<file path="src/rtl/cycle_detect.sv">
// Negative-cycle detector run after Bellman-Ford relaxation. It scans every edge for a
// still-relaxable one, walks predecessors onto the cycle, then streams the cycle's vertices.
module cycle_detect #(
  parameter int NODES    = 16,
  parameter int IDX_W    = 4,
  parameter int WEIGHT_W = 32
) (
  input  logic                      clk,
  input  logic                      detect_reset,
  input  logic                      bellman_done,
  output logic [IDX_W-1:0]          vertmat_addr_a,
  output logic [IDX_W-1:0]          vertmat_addr_b,
  input  logic [IDX_W+WEIGHT_W-1:0] vertmat_q_a,
  input  logic [IDX_W+WEIGHT_W-1:0] vertmat_q_b,
  output logic [IDX_W-1:0]          adjmat_row_addr,
  output logic [IDX_W-1:0]          adjmat_col_addr,
  input  logic [WEIGHT_W-1:0]       adjmat_q,
  output logic [IDX_W-1:0]          cyc_vertex,
  output logic                      cyc_valid,
  output logic                      cyc_last,
  input  logic                      cyc_ready,
  output logic                      cycle_found,
  output logic                      cycle_error,
  output logic                      detect_done
);

  typedef enum logic [2:0] {
    S_IDLE, S_CHECK_ADDR, S_CHECK_CMP, S_WALK_ADDR, S_WALK_STEP, S_EMIT, S_DONE
  } state_e;

  localparam logic [IDX_W-1:0]    LAST_IDX = IDX_W'(NODES - 1);
  localparam logic [WEIGHT_W-1:0] INF_W    = {1'b0, {(WEIGHT_W-1){1'b1}}};

  state_e           state_q, state_d;
  logic [IDX_W-1:0] i_q, i_d, j_q, j_d, v_q, v_d, n_q, n_d;
  logic [IDX_W-1:0] start_q, start_d, pred_q, pred_d, vtx_q, vtx_d;
  logic             wait_q, wait_d, vld_q, vld_d, last_q, last_d;
  logic             found_q, found_d, err_q, err_d;

  logic [IDX_W-1:0]        pred_a;
  logic [WEIGHT_W-1:0]     svw, dvw;
  logic signed [WEIGHT_W:0] sum_w, dvw_x;
  logic                    violation, fire;
  logic                    unused_pred_b;

  assign pred_a        = vertmat_q_a[IDX_W+WEIGHT_W-1 -: IDX_W];
  assign svw           = vertmat_q_a[WEIGHT_W-1:0];
  assign dvw           = vertmat_q_b[WEIGHT_W-1:0];
  assign unused_pred_b = ^vertmat_q_b[IDX_W+WEIGHT_W-1 -: IDX_W];

  // One extra bit so svw+e cannot wrap before the compare.
  assign sum_w     = $signed({svw[WEIGHT_W-1], svw}) + $signed({adjmat_q[WEIGHT_W-1], adjmat_q});
  assign dvw_x     = $signed({dvw[WEIGHT_W-1], dvw});
  assign violation = (adjmat_q != '0) && (svw != INF_W) && (sum_w < dvw_x);
  assign fire      = vld_q & cyc_ready;

  always_ff @(posedge clk) begin
    if (detect_reset) begin
      state_q <= S_IDLE;
      i_q     <= '0;
      j_q     <= '0;
      v_q     <= '0;
      n_q     <= '0;
      start_q <= '0;
      pred_q  <= '0;
      vtx_q   <= '0;
      wait_q  <= 1'b0;
      vld_q   <= 1'b0;
      last_q  <= 1'b0;
      found_q <= 1'b0;
      err_q   <= 1'b0;
    end else begin
      state_q <= state_d;
      i_q     <= i_d;
      j_q     <= j_d;
      v_q     <= v_d;
      n_q     <= n_d;
      start_q <= start_d;
      pred_q  <= pred_d;
      vtx_q   <= vtx_d;
      wait_q  <= wait_d;
      vld_q   <= vld_d;
      last_q  <= last_d;
      found_q <= found_d;
      err_q   <= err_d;
    end
  end

  always_comb begin
    state_d = state_q;
    i_d     = i_q;
    j_d     = j_q;
    v_d     = v_q;
    n_d     = n_q;
    start_d = start_q;
    pred_d  = pred_q;
    vtx_d   = vtx_q;
    wait_d  = wait_q;
    vld_d   = vld_q;
    last_d  = last_q;
    found_d = found_q;
    err_d   = err_q;
    case (state_q)
      S_IDLE: if (bellman_done) begin
        state_d = S_CHECK_ADDR;
        i_d     = '0;
        j_d     = '0;
      end
      S_CHECK_ADDR: state_d = S_CHECK_CMP;
      S_CHECK_CMP: begin
        if (violation) begin
          v_d     = j_q;
          n_d     = '0;
          state_d = S_WALK_ADDR;
        end else if (j_q == LAST_IDX) begin
          j_d = '0;
          if (i_q == LAST_IDX) begin
            found_d = 1'b0;
            state_d = S_DONE;
          end else begin
            i_d     = i_q + IDX_W'(1);
            state_d = S_CHECK_ADDR;
          end
        end else begin
          j_d     = j_q + IDX_W'(1);
          state_d = S_CHECK_ADDR;
        end
      end
      S_WALK_ADDR: state_d = S_WALK_STEP;
      S_WALK_STEP: begin
        v_d = pred_a;
        if (n_q == LAST_IDX) begin
          n_d     = '0;
          start_d = pred_a;
          wait_d  = 1'b0;
          state_d = S_EMIT;
        end else begin
          n_d     = n_q + IDX_W'(1);
          state_d = S_WALK_ADDR;
        end
      end
      S_EMIT: begin
        // wait_q marks the cycle in which pred(v) is on port A.
        if (vld_q) begin
          if (cyc_ready) begin
            vld_d  = 1'b0;
            last_d = 1'b0;
            v_d    = pred_q;
            n_d    = n_q + IDX_W'(1);
            wait_d = 1'b1;
            if (last_q) begin
              found_d = 1'b1;
              state_d = S_DONE;
            end else if (n_q == LAST_IDX) begin
              err_d   = 1'b1;
              found_d = 1'b0;
              state_d = S_DONE;
            end
          end
        end else if (wait_q) begin
          vld_d  = 1'b1;
          vtx_d  = v_q;
          pred_d = pred_a;
          last_d = (pred_a == start_q);
          wait_d = 1'b0;
        end else begin
          wait_d = 1'b1;
        end
      end
      S_DONE:  ;
      default: state_d = S_IDLE;
    endcase
  end

  always_comb begin
    vertmat_addr_a = i_q;
    case (state_q)
      S_WALK_ADDR, S_WALK_STEP: vertmat_addr_a = v_q;
      S_EMIT:                   vertmat_addr_a = fire ? pred_q : v_q;
      default: ;
    endcase
  end

  assign vertmat_addr_b  = j_q;
  assign adjmat_row_addr = i_q;
  assign adjmat_col_addr = j_q;
  assign cyc_vertex      = vtx_q;
  assign cyc_valid       = vld_q;
  assign cyc_last        = last_q;
  assign cycle_found     = found_q;
  assign cycle_error     = err_q;
  assign detect_done     = (state_q == S_DONE);

endmodule

</file>
<file path="config.mk">
export PLATFORM = asap7
export DESIGN_NAME = cycle_detect
export DESIGN_NICKNAME = d
export VERILOG_FILES = /design/src/rtl/cycle_detect.sv
export SDC_FILE = /design/constraint.sdc
export NUM_CORES = 1
export LEC_CHECK = 0
export ABC_AREA = 0
export BUFFER_PORTS_ARGS = -buffer_cell BUFx2_ASAP7_75t_R
export CORE_MARGIN = 2.5
export CORE_UTILIZATION = 50
export CORNER = WC
export CTS_BUF_LIST = BUFx2_ASAP7_75t_R
export DETAILED_ROUTE_END_ITERATION = 8
export PLACE_DENSITY = 0.74
export SYNTH_ARGS = -nofsm -noshare
export SYNTH_HDL_FRONTEND = slang
export SYNTH_SLANG_ARGS = --single-unit
</file>
<file path="constraint.sdc">
# times in ps, capacitances in fF
create_clock -name clk -period 1400 [get_ports clk]
set_input_delay 280 -clock clk [delete_from_list [all_inputs] [get_ports clk]]
set_output_delay 280 -clock clk [all_outputs]
set_load 5 [all_outputs]
</file>
# Word-level counts from Yosys, hierarchy flattened
# Index checks and enable logic that the tools add are counted.
[totals] register_bits=36 input_bits=108 out_inout_bits=25 wordCells=112
[op_classes] addsub=4 order_cmp=1 eq_ne=23 mux=47 n_bitwise=4 reduce_logical=20
[op_table] op="$mux 4" count=14
[op_table] op="$add 32x32->33" count=1
[op_table] op="$lt 33x32->1" count=1
[op_table] op="$ne 32x31->1 const B" count=1
[op_table] op="$reduce_bool 32->1" count=1
[op_table] op="$mux 3" count=9
[op_table] op="$pmux 4 s2" count=3
[op_table] op="$pmux 4 s3" count=2
[op_table] op="$pmux 3 s7" count=1
[op_table] op="$ne 2x2->1 const B" count=10
[op_table] op="$mux 1" count=16
[op_table] op="$reduce_and 5->1" count=3
[op_table] op="$add 4x1->4 const B" count=3
[op_table] op="$eq 4x4->1 const B" count=3
[op_table] op="$reduce_and 3->1" count=4
[op_table] op="$eq 3x3->1 const B" count=3
[op_table] op="$reduce_bool 2->1" count=4
[op_table] op="$reduce_and 7->1" count=1
[op_table] op="$eq 3x2->1 const B" count=2
[op_table] op="$ne 3x3->1 const B" count=2
[op_table] op="$eq 4x4->1" count=1
[op_table] op="$pmux 1 s2" count=2
[op_table] op="$reduce_and 4->1" count=1
[op_table] op="$eq 3x1->1 const B" count=1
[op_table] op="7 further kinds" count=10

# Longest topological paths before layout
# Gate-level depths: netlist of run 1.
[depth] depth_word=6 depth_mapped=20 depth_no_buf=18

# Worst setup path after synthesis of run 1
# Ideal clock, no wire load.
[synth_timing] path_kind="input to register" from="input adjmat_q[8]" to="register state_q[0]" setup_ps=7.9 arrival_ps=1262.3 required_time_ps=1392.1 path_slack_ps=129.8 path_stages=19 cell_sequence="XOR2x2 AND4x1 AO211x2 AO32x1 AO21x1 AO21x1 AO32x1 MAJx2 FAx1 INVx1 OR3x1 OA21x2 OR5x1 OR5x2 AOI211x1 OAI21x1 OR5x1 OA211x2 BUFx6f"
[synth_via] elab_chain_cells=5
[synth_lines] element="from (decl)" line="17" rtl="input logic [WEIGHT_W-1:0] adjmat_q,"
[synth_lines] element="$add 32x32->33 / $reduce_bool 32->1 (equally long branches)" line="52, 54"
[synth_lines] element="$lt 33x32->1 / $logic_and 1x1->1 (equally long branches)" line="54" rtl="assign violation = (adjmat_q != '0) && (svw != INF_W) && (sum_w < dvw_x);"
[synth_lines] element="$logic_and 1x1->1 (*)" line="54"
[synth_lines] element="$mux 3 (*)" line="111" rtl="if (violation) begin"
[synth_lines] element="$pmux 3 s7 (*)" line="103" rtl="case (state_q)"
[synth_lines] element="to (signal assigned)" line="73" rtl="state_q <= state_d;"
[synth_lines] element="to (decl)" line="34" rtl="state_e state_q, state_d;"
# Mark *: on every way between the ends. The rest lies on a longest branch, timed or not.
# A chain may end at the register's enable or synchronous reset.

# Worst setup path in the final report of run 1
# Ends and elaborated chain as after synthesis.

==> results.sh, run 1 <==
export IMPL_reg2reg_to="state_q[1]$_SDFFE_PP0P_"
export IMPL_clk_latency_worst_skew_pair_ps=80
export IMPL_chain_of_cells_forming_the_critical_path="BUFx2 -> XOR2x2 -> AND4x1 -> AO211x2 -> AO32x1 -> AO21x1 -> AO21x1 -> AO32x1 -> MAJx2 -> FAx1 -> INVx1 -> OR3x1 -> OA21x2 -> OR5x1 -> OR5x2 -> AOI211x1 -> OAI21x1 -> OR5x1 -> OA211x2"
export IMPL_vias_per_cell=7.997
export IMPL_rsz0062_at_grt="no"
export IMPL_synth_top_cells_by_count="64 x AND2x2, 64 x INVx1, 58 x AO21x1"
export IMPL_post_cts_resize_count=0
export IMPL_core_rowCount=47
export IMPL_finalCritPeriodShare_pct=89.50
export IMPL_die_x_um=18.02
export IMPL_max_slew_worst_pin_slew_ps=187.2
export IMPL_synth_top_area_share_pct=12.39
export IMPL_worst_reg2reg_setup_slack_ps=817
export IMPL_syn_inst=727
export IMPL_yosys_cell_types_count=46
export IMPL_wire_per_inst_um=2.371
export IMPL_path_class="in2reg"
export IMPL_cts_hold_repair_buffers=0
export IMPL_postCtsSetupBuffers=0
export IMPL_number_of_i_o_pins=133
export IMPL_io_buffer_count=128
export IMPL_run_status="finished clean"
export IMPL_hold_ws_ps=79.93
export IMPL_areaGrowthSynthToFinish_pct=11.41
export IMPL_async_reset_ff_share_pct=0
export IMPL_syn_mean_instance_area_um2=0.1165
export IMPL_global_route_usage_over_all_layers_pct=7.779
export IMPL_maximum_number_of_pins_on_one_net_before_global_route_repair=20
export IMPL_final_nets=933
export IMPL_globalRoute_totalOverflow=0
export IMPL_critical_path_start_type="primary input"
export IMPL_via_count=7341
export IMPL_final_fill_count=885
export IMPL_ant_nets_after_route=0
export IMPL_power_combinational_fraction_pct=67.1
export IMPL_switching_share_pct=42.36
export IMPL_tritoncts_clock_tree="done"
export IMPL_power_density_mw_per_mm2=1468
export IMPL_max_slew_margin_rel_pct=41.50
export IMPL_finalMaxSlewViolations=0
export IMPL_first_global_vias=7046
export IMPL_cp_end_kind="flop"
export IMPL_initial_core_utilization_pct=51.50
export IMPL_cts_buffers=5
export IMPL_yosysSeqAreaShare_pct=12.39
export IMPL_fin_skew_ps=8.762
export IMPL_synth_yosys_warnings=1
export IMPL_die_height_um=18.02
export IMPL_critical_path_data_arrival_time_ps=1332
export IMPL_power_switching_uw=58.67
export IMPL_final_setup_viol_count=0
export IMPL_clk_path_buf_depth=2
export IMPL_power_leakage_nw=1067
export IMPL_antenna_diode_count=0
export IMPL_critPathMaxFanout=10
export IMPL_crit_slowest_cell="FAx1"
export IMPL_ys_seq_elements=36
export IMPL_detail_route_drc_violations=0
export IMPL_critPathRequiredTime_ps=1479
export IMPL_hp_class="reg2reg"
export IMPL_synth_nets=837
export IMPL_core_um2=164.5
export IMPL_drt_iter0_markers=230
export IMPL_fin_ws_ps=147.0
export IMPL_seq_power_share_pct=24.1
export IMPL_ys_dominant_reg_cell="DFFHQNx1"
export IMPL_min_to="cycle_error$_SDFFE_PP0P_"
export IMPL_detail_route_wirelength_mm=2.177
export IMPL_timing_setup_tns_ps=0
export IMPL_synth_largest_area_cell="DFFHQNx1"
export IMPL_place_ws_ps=64.58
export IMPL_fin_cells=918
export IMPL_hold_depth=1
export IMPL_detail_route_first_pass_iterations=4
export IMPL_timing_reg2reg_worst_path_depth=9
export IMPL_crit_family="compound AO/OA/AOI/OAI gates"
export IMPL_die_area_um2=324.5
export IMPL_cts_num_sinks=36
export IMPL_cts_htree_levels=2
export IMPL_p_int_uw=78.77
export IMPL_place_hpwl_mm=1.872
export IMPL_fin_crit_ps=1253
export IMPL_hold_path_startpoint="cycle_error$_SDFFE_PP0P_"
export IMPL_synth_area_top_cells="DFFHQNx1 12%, XOR2x2 6.8%, AND2x2 6.6%"
export IMPL_total_power_uw=138.5
export IMPL_worst_path_largest_cell_delay_ps=101
export IMPL_p_clk_share_pct=8.8
export IMPL_cts_root_buf="BUFx2"
export IMPL_placed_cell_area_um2=93.78
export IMPL_layout_core_utilization_pct=57.38
export IMPL_r2r_start="state_q[0]$_SDFFE_PP0P_"
export IMPL_irDropWorstVdd_mv=0.5022
export IMPL_worst_path_buf_inv=2
export IMPL_grt_pass1_wl_mm=3.373
export IMPL_summed_instance_area_of_the_synthesized_netlist_um2=84.70
export IMPL_globalplace_congestion=0.5756
export IMPL_cap_violations=0
export IMPL_placed_cells_incl_taps=910
export IMPL_postLayoutCellArea_um2=94.36
export IMPL_max_frequency_ghz=0.7981
export IMPL_timing_hold_violations_final=0
export IMPL_clkSlewWorstSetupHoldPaths_ps=53
export IMPL_final_layout_size_suffix_gt1_share_pct=50.85
==> routing by layer <==
metal	vias up	GRT usage [%]	wire length, um
M7	-	0	0
M6	0	0	0
M5	2	3.908	187
M4	111	2.355	212
M3	462	16.74	1068
M2	3882	14.64	708
M1	2884	-	-
==> power by group through the flow <==
stage	clock network [mW]	logic (mW)	registers, mW
global placement	0	0.0908	0.0344
CTS	0.0124	0.0923	0.0334
finish	0.0123	0.0929	0.0334
global route	0.0131	0.0969	0.0336
detailed placement	0	0.0921	0.0345
floorplan	0	0.0799	0.0333
==> cell usage in the layout (no fill, tap or decap), types with 3 or more instances in the layout <==
cell type  count
AND2x2        64
AND3x1        35
AND4x1        20
AND4x2         4
AND5x1         8
AO211x2        6
AO21x1        58
AO221x1       16
AO22x1         6
AO31x2         6
AO32x1        12
AOI211x1      11
AOI21x1       11
AOI221x1       4
AOI22x1        3
BUFx2        135
DFFHQNx1      36
INVx1         64
MAJx2         24
NAND2x1       37
NAND3x1        3
NOR2x1        17
OA211x2       38
OA21x2        22
OA222x2        4
OA22x2         9
OA31x2         4
OAI21x1        8
OAI22x1        3
OR2x2         23
OR3x1         24
OR4x1         15
OR5x1          9
XNOR2x2       34
XOR2x2        36
==> registers in the layout, summed over array words and instances (netlist names) <==
register / cells
adjmat_col_addr: 4
cycle_found: 1
wait_q: 1
pred_q: 4
v_q: 4
n_q: 4
cyc_last: 1
start_q: 4
state_q: 3
cyc_vertex: 4
cyc_valid: 1
cycle_error: 1
adjmat_row_addr: 4
==> kinds of logic (layout without fill, tap and decap cells) <==
family	count (synthesis)	count (layout)	share of synthesized area [%]
XOR/XNOR	71	71	13.46
AO/OA/AOI/OAI	227	227	34.07
AND/OR/NAND/NOR	262	262	28.87
flip-flops	36	36	12.39
buffers and inverters	105	202	7.006
adder cells (fa/ha/maj)	26	26	4.200
==> final cells by class <==
cell class	instances	area [um^2]	share of cell area, %
Clock buffer	5	0.3645	0.3863
Timing Repair Buffer	130	9.477	10.04
Multi-Input combinational cell	586	68.26	72.34
Tap cell	94	2.741	2.905
Inverter	64	2.799	2.967
Clock inverter	3	0.2187	0.2318
Sequential cell	36	10.50	11.12
==> how the worst max path moves through the flow <==
| stage | start | to | slack [ps] | cells past startpoint |
|---|---|---|---|---|
| after global routing | adjmat_q[8] | state_q[0]$_SDFFE_PP0P_ | 115 | 19 |
| final | adjmat_q[8] | state_q[0]$_SDFFE_PP0P_ | 147 | 19 |
| after global placement | adjmat_q[8] | state_q[0]$_SDFFE_PP0P_ | 75 | 19 |
| after floorplan | adjmat_q[8] | state_q[0]$_SDFFE_PP0P_ | 130 | 19 |
| after CTS | adjmat_q[8] | state_q[0]$_SDFFE_PP0P_ | 155 | 19 |
| after detailed placement | adjmat_q[8] | state_q[0]$_SDFFE_PP0P_ | 65 | 19 |
No activity file was read; power rests on OpenSTA's default activity.
==> run 2: changes to the inputs <==
--- a/config.mk
+++ b/config.mk
@@ -11,6 +11,7 @@
 export CORE_UTILIZATION = 50
 export CORNER = WC
 export CTS_BUF_LIST = BUFx2_ASAP7_75t_R
+export CTS_CLUSTER_SIZE = 12
 export DETAILED_ROUTE_END_ITERATION = 8
 export PLACE_DENSITY = 0.74
 export SYNTH_ARGS = -nofsm -noshare
==> constraint.sdc (replaced) <==
# times in ps, capacitances in fF
create_clock -name clk -period 1187 [get_ports clk]
set_input_delay 237.4 -clock clk [delete_from_list [all_inputs] [get_ports clk]]
set_output_delay 237.4 -clock clk [all_outputs]
set_load 5 [all_outputs]
==> run 2 against run 1 <==
Compared with the run above:
- critical path depth is the same
- wire length rose by 2.0%
- sequential power grew 18%
- sequential share of layout area fell by 0.63 points
- non-clock buffer count is 77 higher
- combinational power increased by 24%
- total power grew 22%
- die area did not move
- clock-buffer cell count did not move
- largest power group unchanged
==> results.sh, run 2 (synthesis gave the netlist of run 1 again) <==
export IMPL_run_status="finished clean"
export IMPL_postLayoutCellArea_um2=100.0
export IMPL_final_nets=1010
export IMPL_power_leakage_nw=1147
export IMPL_final_common_cell="BUFx2"
export IMPL_hold_ws_ps=78.49
export IMPL_p_clk_share_pct=8.6
export IMPL_cap_violations=0
export IMPL_finalMaxSlewViolations=0
export IMPL_path_class="in2reg"
export IMPL_cts_root_buf="BUFx2"
export IMPL_timing_reg2reg_worst_path_depth=7
export IMPL_worst_path_largest_cell_delay_ps=106
export IMPL_most_common_layout_cells="210 x BUFx2, 64 x INVx1, 64 x AND2x2"
export IMPL_max_frequency_ghz=0.8782
export IMPL_grt_pass1_wl_mm=3.447
export IMPL_die_x_um=18.02
export IMPL_maximum_number_of_pins_on_one_net_before_global_route_repair=19
export IMPL_seq_power_share_pct=23.4
export IMPL_vias_per_cell=7.680
export IMPL_cts_htree_levels=2
export IMPL_critPathRequiredTime_ps=1243
export IMPL_finalCritPeriodShare_pct=95.93
export IMPL_areaGrowthSynthToFinish_pct=18.08
export IMPL_final_setup_viol_count=0
export IMPL_place_hpwl_mm=1.953
export IMPL_cts_buffers=5
export IMPL_detail_route_wirelength_mm=2.220
export IMPL_die_area_um2=324.5
export IMPL_detail_route_drc_violations=0
export IMPL_die_height_um=18.02
export IMPL_io_buffer_count=128
export IMPL_wire_per_inst_um=2.231
export IMPL_chain_of_cells_forming_the_critical_path="BUFx2 -> OA211x2 -> OA211x2 -> AO211x2 -> AO32x1 -> AO21x1 -> AO21x1 -> AO32x1 -> MAJx2 -> FAx1 -> BUFx2 -> OA21x2 -> OR5x1 -> OR5x2 -> AOI211x1 -> OAI21x1 -> BUFx2 -> OR3x1 -> AOI21x1"
export IMPL_global_route_usage_over_all_layers_pct=7.926
export IMPL_rsz0062_at_grt="no"
export IMPL_core_um2=164.5
export IMPL_critPathMaxFanout=9
export IMPL_tritoncts_clock_tree="done"
export IMPL_total_power_uw=168.5
export IMPL_crit_slowest_cell="FAx1"
export IMPL_drt_iter0_markers=202
export IMPL_cell_seen_most_often_among_critical_path_stages="BUFx2"
export IMPL_r2r_start="state_q[0]$_SDFFE_PP0P_"
export IMPL_crit_family="compound AO/OA/AOI/OAI gates"
export IMPL_cts_num_sinks=36
export IMPL_fin_skew_ps=11.28
export IMPL_critical_path_data_arrival_time_ps=1194
export IMPL_initial_core_utilization_pct=51.50
export IMPL_min_to="cycle_error$_SDFFE_PP0P_"
export IMPL_timing_hold_violations_final=0
export IMPL_power_combinational_fraction_pct=68.0
export IMPL_power_switching_uw=70.76
export IMPL_critical_path_start_type="primary input"
export IMPL_placed_cell_area_um2=99.42
export IMPL_switching_share_pct=41.99
export IMPL_reg2reg_to="v_q[1]$_SDFFE_PP0P_"
export IMPL_timing_setup_tns_ps=0
export IMPL_via_count=7642
export IMPL_antenna_diode_count=0
export IMPL_number_of_i_o_pins=133
export IMPL_clkSlewWorstSetupHoldPaths_ps=52
export IMPL_clk_path_buf_depth=2
export IMPL_clk_latency_worst_skew_pair_ps=83
export IMPL_p_int_uw=96.62
export IMPL_postCtsSetupBuffers=0
export IMPL_detail_route_first_pass_iterations=4
export IMPL_cp_end_kind="flop"
export IMPL_startpoint="adjmat_q[7]"
export IMPL_max_slew_worst_pin_slew_ps=185.8
export IMPL_worst_path_buf_inv=3
export IMPL_worst_reg2reg_setup_slack_ps=608
export IMPL_power_density_mw_per_mm2=1685
export IMPL_route_layer_m2_wl_um=712
export IMPL_fin_crit_ps=1139
export IMPL_first_global_vias=7375
export IMPL_wl_m3_mm=1.085
export IMPL_cts_hold_repair_buffers=0
export IMPL_hp_class="reg2reg"
export IMPL_globalRoute_totalOverflow=0
export IMPL_irDropWorstVdd_mv=0.6685
export IMPL_m4RoutedLength_um=226
export IMPL_final_layout_size_suffix_gt1_share_pct=55.05
export IMPL_hold_path_startpoint="cycle_error$_SDFFE_PP0P_"
export IMPL_globalplace_congestion=0.5801
export IMPL_ant_nets_after_route=0
export IMPL_max_slew_margin_rel_pct=41.95
export IMPL_core_rowCount=47
export IMPL_post_cts_resize_count=0
export IMPL_hold_depth=1
-- run 2: worst max path at each step --
stage / cells past startpoint / slack, ps / endpoint
2_1_floorplan: 19 / -19 / state_q[0]$_SDFFE_PP0P_
3_3_place_gp: 19 / -20 / adjmat_col_addr[0]$_SDFFE_PP0P_
3_5_place_dp: 19 / -34 / adjmat_col_addr[0]$_SDFFE_PP0P_
4_1_cts: 19 / 52 / adjmat_col_addr[0]$_SDFFE_PP0P_
5_1_grt: 19 / 20 / adjmat_col_addr[0]$_SDFFE_PP0P_
6_report: 19 / 48 / adjmat_col_addr[0]$_SDFFE_PP0P_
-- run 2: per-layer routing --
layer,up-vias,GRT usage (%)
M1,3038,-
M2,4012,14.59
M3,464,16.84
M4,126,2.826
M5,2,4.218
M6,0,0
M7,-,0
-- run 2: area by class of cell --
cell class                 instances  area [um^2]
clock buffer                       5       0.3645
clock inverter                     3       0.2187
fill                             917        64.46
inverter                          64        2.799
multi-input combinational        586        68.26
sequential                        36        10.50
tap                               94        2.741
timing repair buffer             207        15.12
-- run 2: stage by stage --
| stage | std cells | utilization, % | setup slack, ps |
|---|---|---|---|
| floorplan | 727 | - | -19.31 |
| global placement | 987 | 60.45 | -20.22 |
| detailed placement | 987 | 60.45 | -33.63 |
| CTS | 995 | 60.81 | 51.59 |
| global route | 995 | 60.81 | 20.32 |
| finish | 995 | 60.81 | 48.35 |
-- run 2: power groups by stage --
stage	Clock, mW	Combinational [mW]	Sequential [mW]
final	0.0145	0.115	0.0395
after global routing	0.0155	0.119	0.0398
after CTS	0.0145	0.114	0.0395
after detailed placement	0	0.113	0.0407
after global placement	0	0.111	0.0406
after floorplan	0	0.0944	0.0393
==> run 3: changes to the inputs <==
--- a/config.mk
+++ b/config.mk
@@ -13,7 +13,7 @@
 export CTS_BUF_LIST = BUFx2_ASAP7_75t_R
 export CTS_CLUSTER_SIZE = 12
 export DETAILED_ROUTE_END_ITERATION = 8
-export PLACE_DENSITY = 0.74
+export PLACE_DENSITY = 0.75
 export SYNTH_ARGS = -nofsm -noshare
 export SYNTH_HDL_FRONTEND = slang
 export SYNTH_SLANG_ARGS = --single-unit
==> run 3 against run 2 <==
Compared with the run above:
- worst setup slack improved by 10 ps
- clock power about the same
- critical path depth unchanged
- utilization about the same
- maximum frequency increased by 0.90%
- global-route usage about the same
- first-iteration DRC count increased by 42%
- combinational power about the same
- register-to-register slack got worse by 2 ps
- die area unchanged
==> results.sh, run 3 (synthesis gave the netlist of run 1 again) <==
export IMPL_cp_end_kind="flop"
export IMPL_timing_hold_violations_final=0
export IMPL_path_class="in2reg"
export IMPL_clkSlewWorstSetupHoldPaths_ps=54
export IMPL_tritoncts_clock_tree="done"
export IMPL_detail_route_first_pass_iterations=4
export IMPL_core_rowCount=47
export IMPL_placed_cells_incl_taps=986
export IMPL_die_area_um2=324.5
export IMPL_core_um2=164.5
export IMPL_fin_crit_ps=1129
export IMPL_postCtsSetupBuffers=0
export IMPL_finalCritPeriodShare_pct=95.08
export IMPL_final_common_cell="BUFx2"
export IMPL_wire_per_inst_um=2.232
export IMPL_max_slew_worst_pin_slew_ps=184.1
export IMPL_die_height_um=18.02
export IMPL_irDropWorstVdd_mv=0.7512
export IMPL_finalMaxSlewViolations=0
export IMPL_place_ws_ps=-22.90
export IMPL_power_density_mw_per_mm2=1681
export IMPL_cts_root_buf="BUFx2"
export IMPL_most_common_layout_cells="210 x BUFx2, 64 x INVx1, 64 x AND2x2"
export IMPL_clk_latency_worst_skew_pair_ps=81
export IMPL_critical_path_data_arrival_time_ps=1186
export IMPL_global_route_usage_over_all_layers_pct=7.961
export IMPL_max_frequency_ghz=0.8861
export IMPL_fin_cells=994
export IMPL_io_buffer_count=128
export IMPL_areaGrowthSynthToFinish_pct=17.99
export IMPL_final_layout_size_suffix_gt1_share_pct=55.00
export IMPL_number_of_i_o_pins=133
export IMPL_grt_pass1_wl_mm=3.469
export IMPL_globalplace_congestion=0.6181
export IMPL_cap_violations=0
export IMPL_critical_path_start_type="primary input"
export IMPL_run_status="finished clean"
export IMPL_cts_htree_levels=2
export IMPL_placed_cell_area_um2=99.35
export IMPL_layout_core_utilization_pct=60.76
export IMPL_hp_class="reg2reg"
export IMPL_final_setup_viol_count=0
export IMPL_maximum_number_of_pins_on_one_net_before_global_route_repair=20
export IMPL_fin_skew_ps=9.959
export IMPL_cts_buffers=5
export IMPL_power_leakage_nw=1148
export IMPL_initial_core_utilization_pct=51.50
export IMPL_ant_nets_after_route=0
export IMPL_rsz0062_at_grt="no"
export IMPL_fin_ws_ps=58.45
export IMPL_postLayoutCellArea_um2=99.93
export IMPL_die_x_um=18.02
export IMPL_critPathRequiredTime_ps=1244
export IMPL_cts_num_sinks=36
export IMPL_detail_route_drc_violations=0
export IMPL_globalRoute_totalOverflow=0
export IMPL_drt_iter0_markers=286
export IMPL_cts_hold_repair_buffers=0
export IMPL_via_count=7676
export IMPL_place_hpwl_mm=1.964
export IMPL_final_nets=1009
export IMPL_first_global_vias=7367
export IMPL_antenna_diode_count=0
export IMPL_clk_path_buf_depth=2
export IMPL_post_cts_resize_count=0
export IMPL_max_slew_margin_rel_pct=42.47
export IMPL_critPathMaxFanout=9
export IMPL_hold_ws_ps=78.73
export IMPL_detail_route_wirelength_mm=2.219
export IMPL_vias_per_cell=7.722
-- run 3: cell count changes in the layout (fill, tap and decap cells not counted), sizes merged --
| cell | change |
|---|---|
| INV | -1 |
-- run 3: layer usage --
| metal | global-route usage [%] | wire length [um] |
|---|---|---|
| M7 | 0 | 0 |
| M6 | 0 | 0 |
| M5 | 3.362 | 158 |
| M4 | 3.056 | 258 |
| M3 | 17.17 | 1092 |
| M2 | 14.92 | 710 |
-- run 3: layout make-up --
cell class	instances	area, um^2
clock buffer	6	0.4374
clock inverter	2	0.1458
fill	877	64.53
inverter	64	2.799
multi-input combinational	586	68.26
sequential	36	10.50
tap	94	2.741
timing repair buffer	206	15.05
-- run 3: where the power goes --
| group | leakage (nW) | switching (mW) | internal (mW) |
|---|---|---|---|
| clock | 7.78 | 0.00976 | 0.00454 |
| sequential | 92.0 | 0.00457 | 0.0346 |
| combinational | 1050 | 0.0556 | 0.0577 |
-- run 3: worst paths after layout --
kind	startpoint	end	slack, ps	cells past startpoint
worst max-delay path	adjmat_q[7]	adjmat_col_addr[0]$_SDFFE_PP0P_	58	19
worst min-delay path	cycle_error$_SDFFE_PP0P_	cycle_error$_SDFFE_PP0P_	79	1
worst max register to register	state_q[0]$_SDFFE_PP0P_	state_q[1]$_SDFFE_PP0P_	606	9
worst min register to register	cycle_error$_SDFFE_PP0P_	cycle_error$_SDFFE_PP0P_	79	1
-- run 3: worst max-delay path, cell delays in order --
cell,delay (ps)
BUFx2,29
OA211x2,59
OA211x2,51
AO211x2,39
AO32x1,50
AO21x1,47
AO21x1,41
AO32x1,46
MAJx2,44
FAx1,96
BUFx2,46
OA21x2,36
OR5x1,65
OR5x2,95
AOI211x1,35
OAI21x1,50
BUFx2,50
OR3x1,48
AOI21x1,18
-- run 3: metrics by stage --
stage	TNS, ps	power (mW)
2_1_floorplan	-47.67	0.1337
3_3_place_gp	-82.66	0.1521
5_1_grt	0	0.1742
4_1_cts	0	0.1672
3_5_place_dp	-187.2	0.1538
6_report	0	0.1679
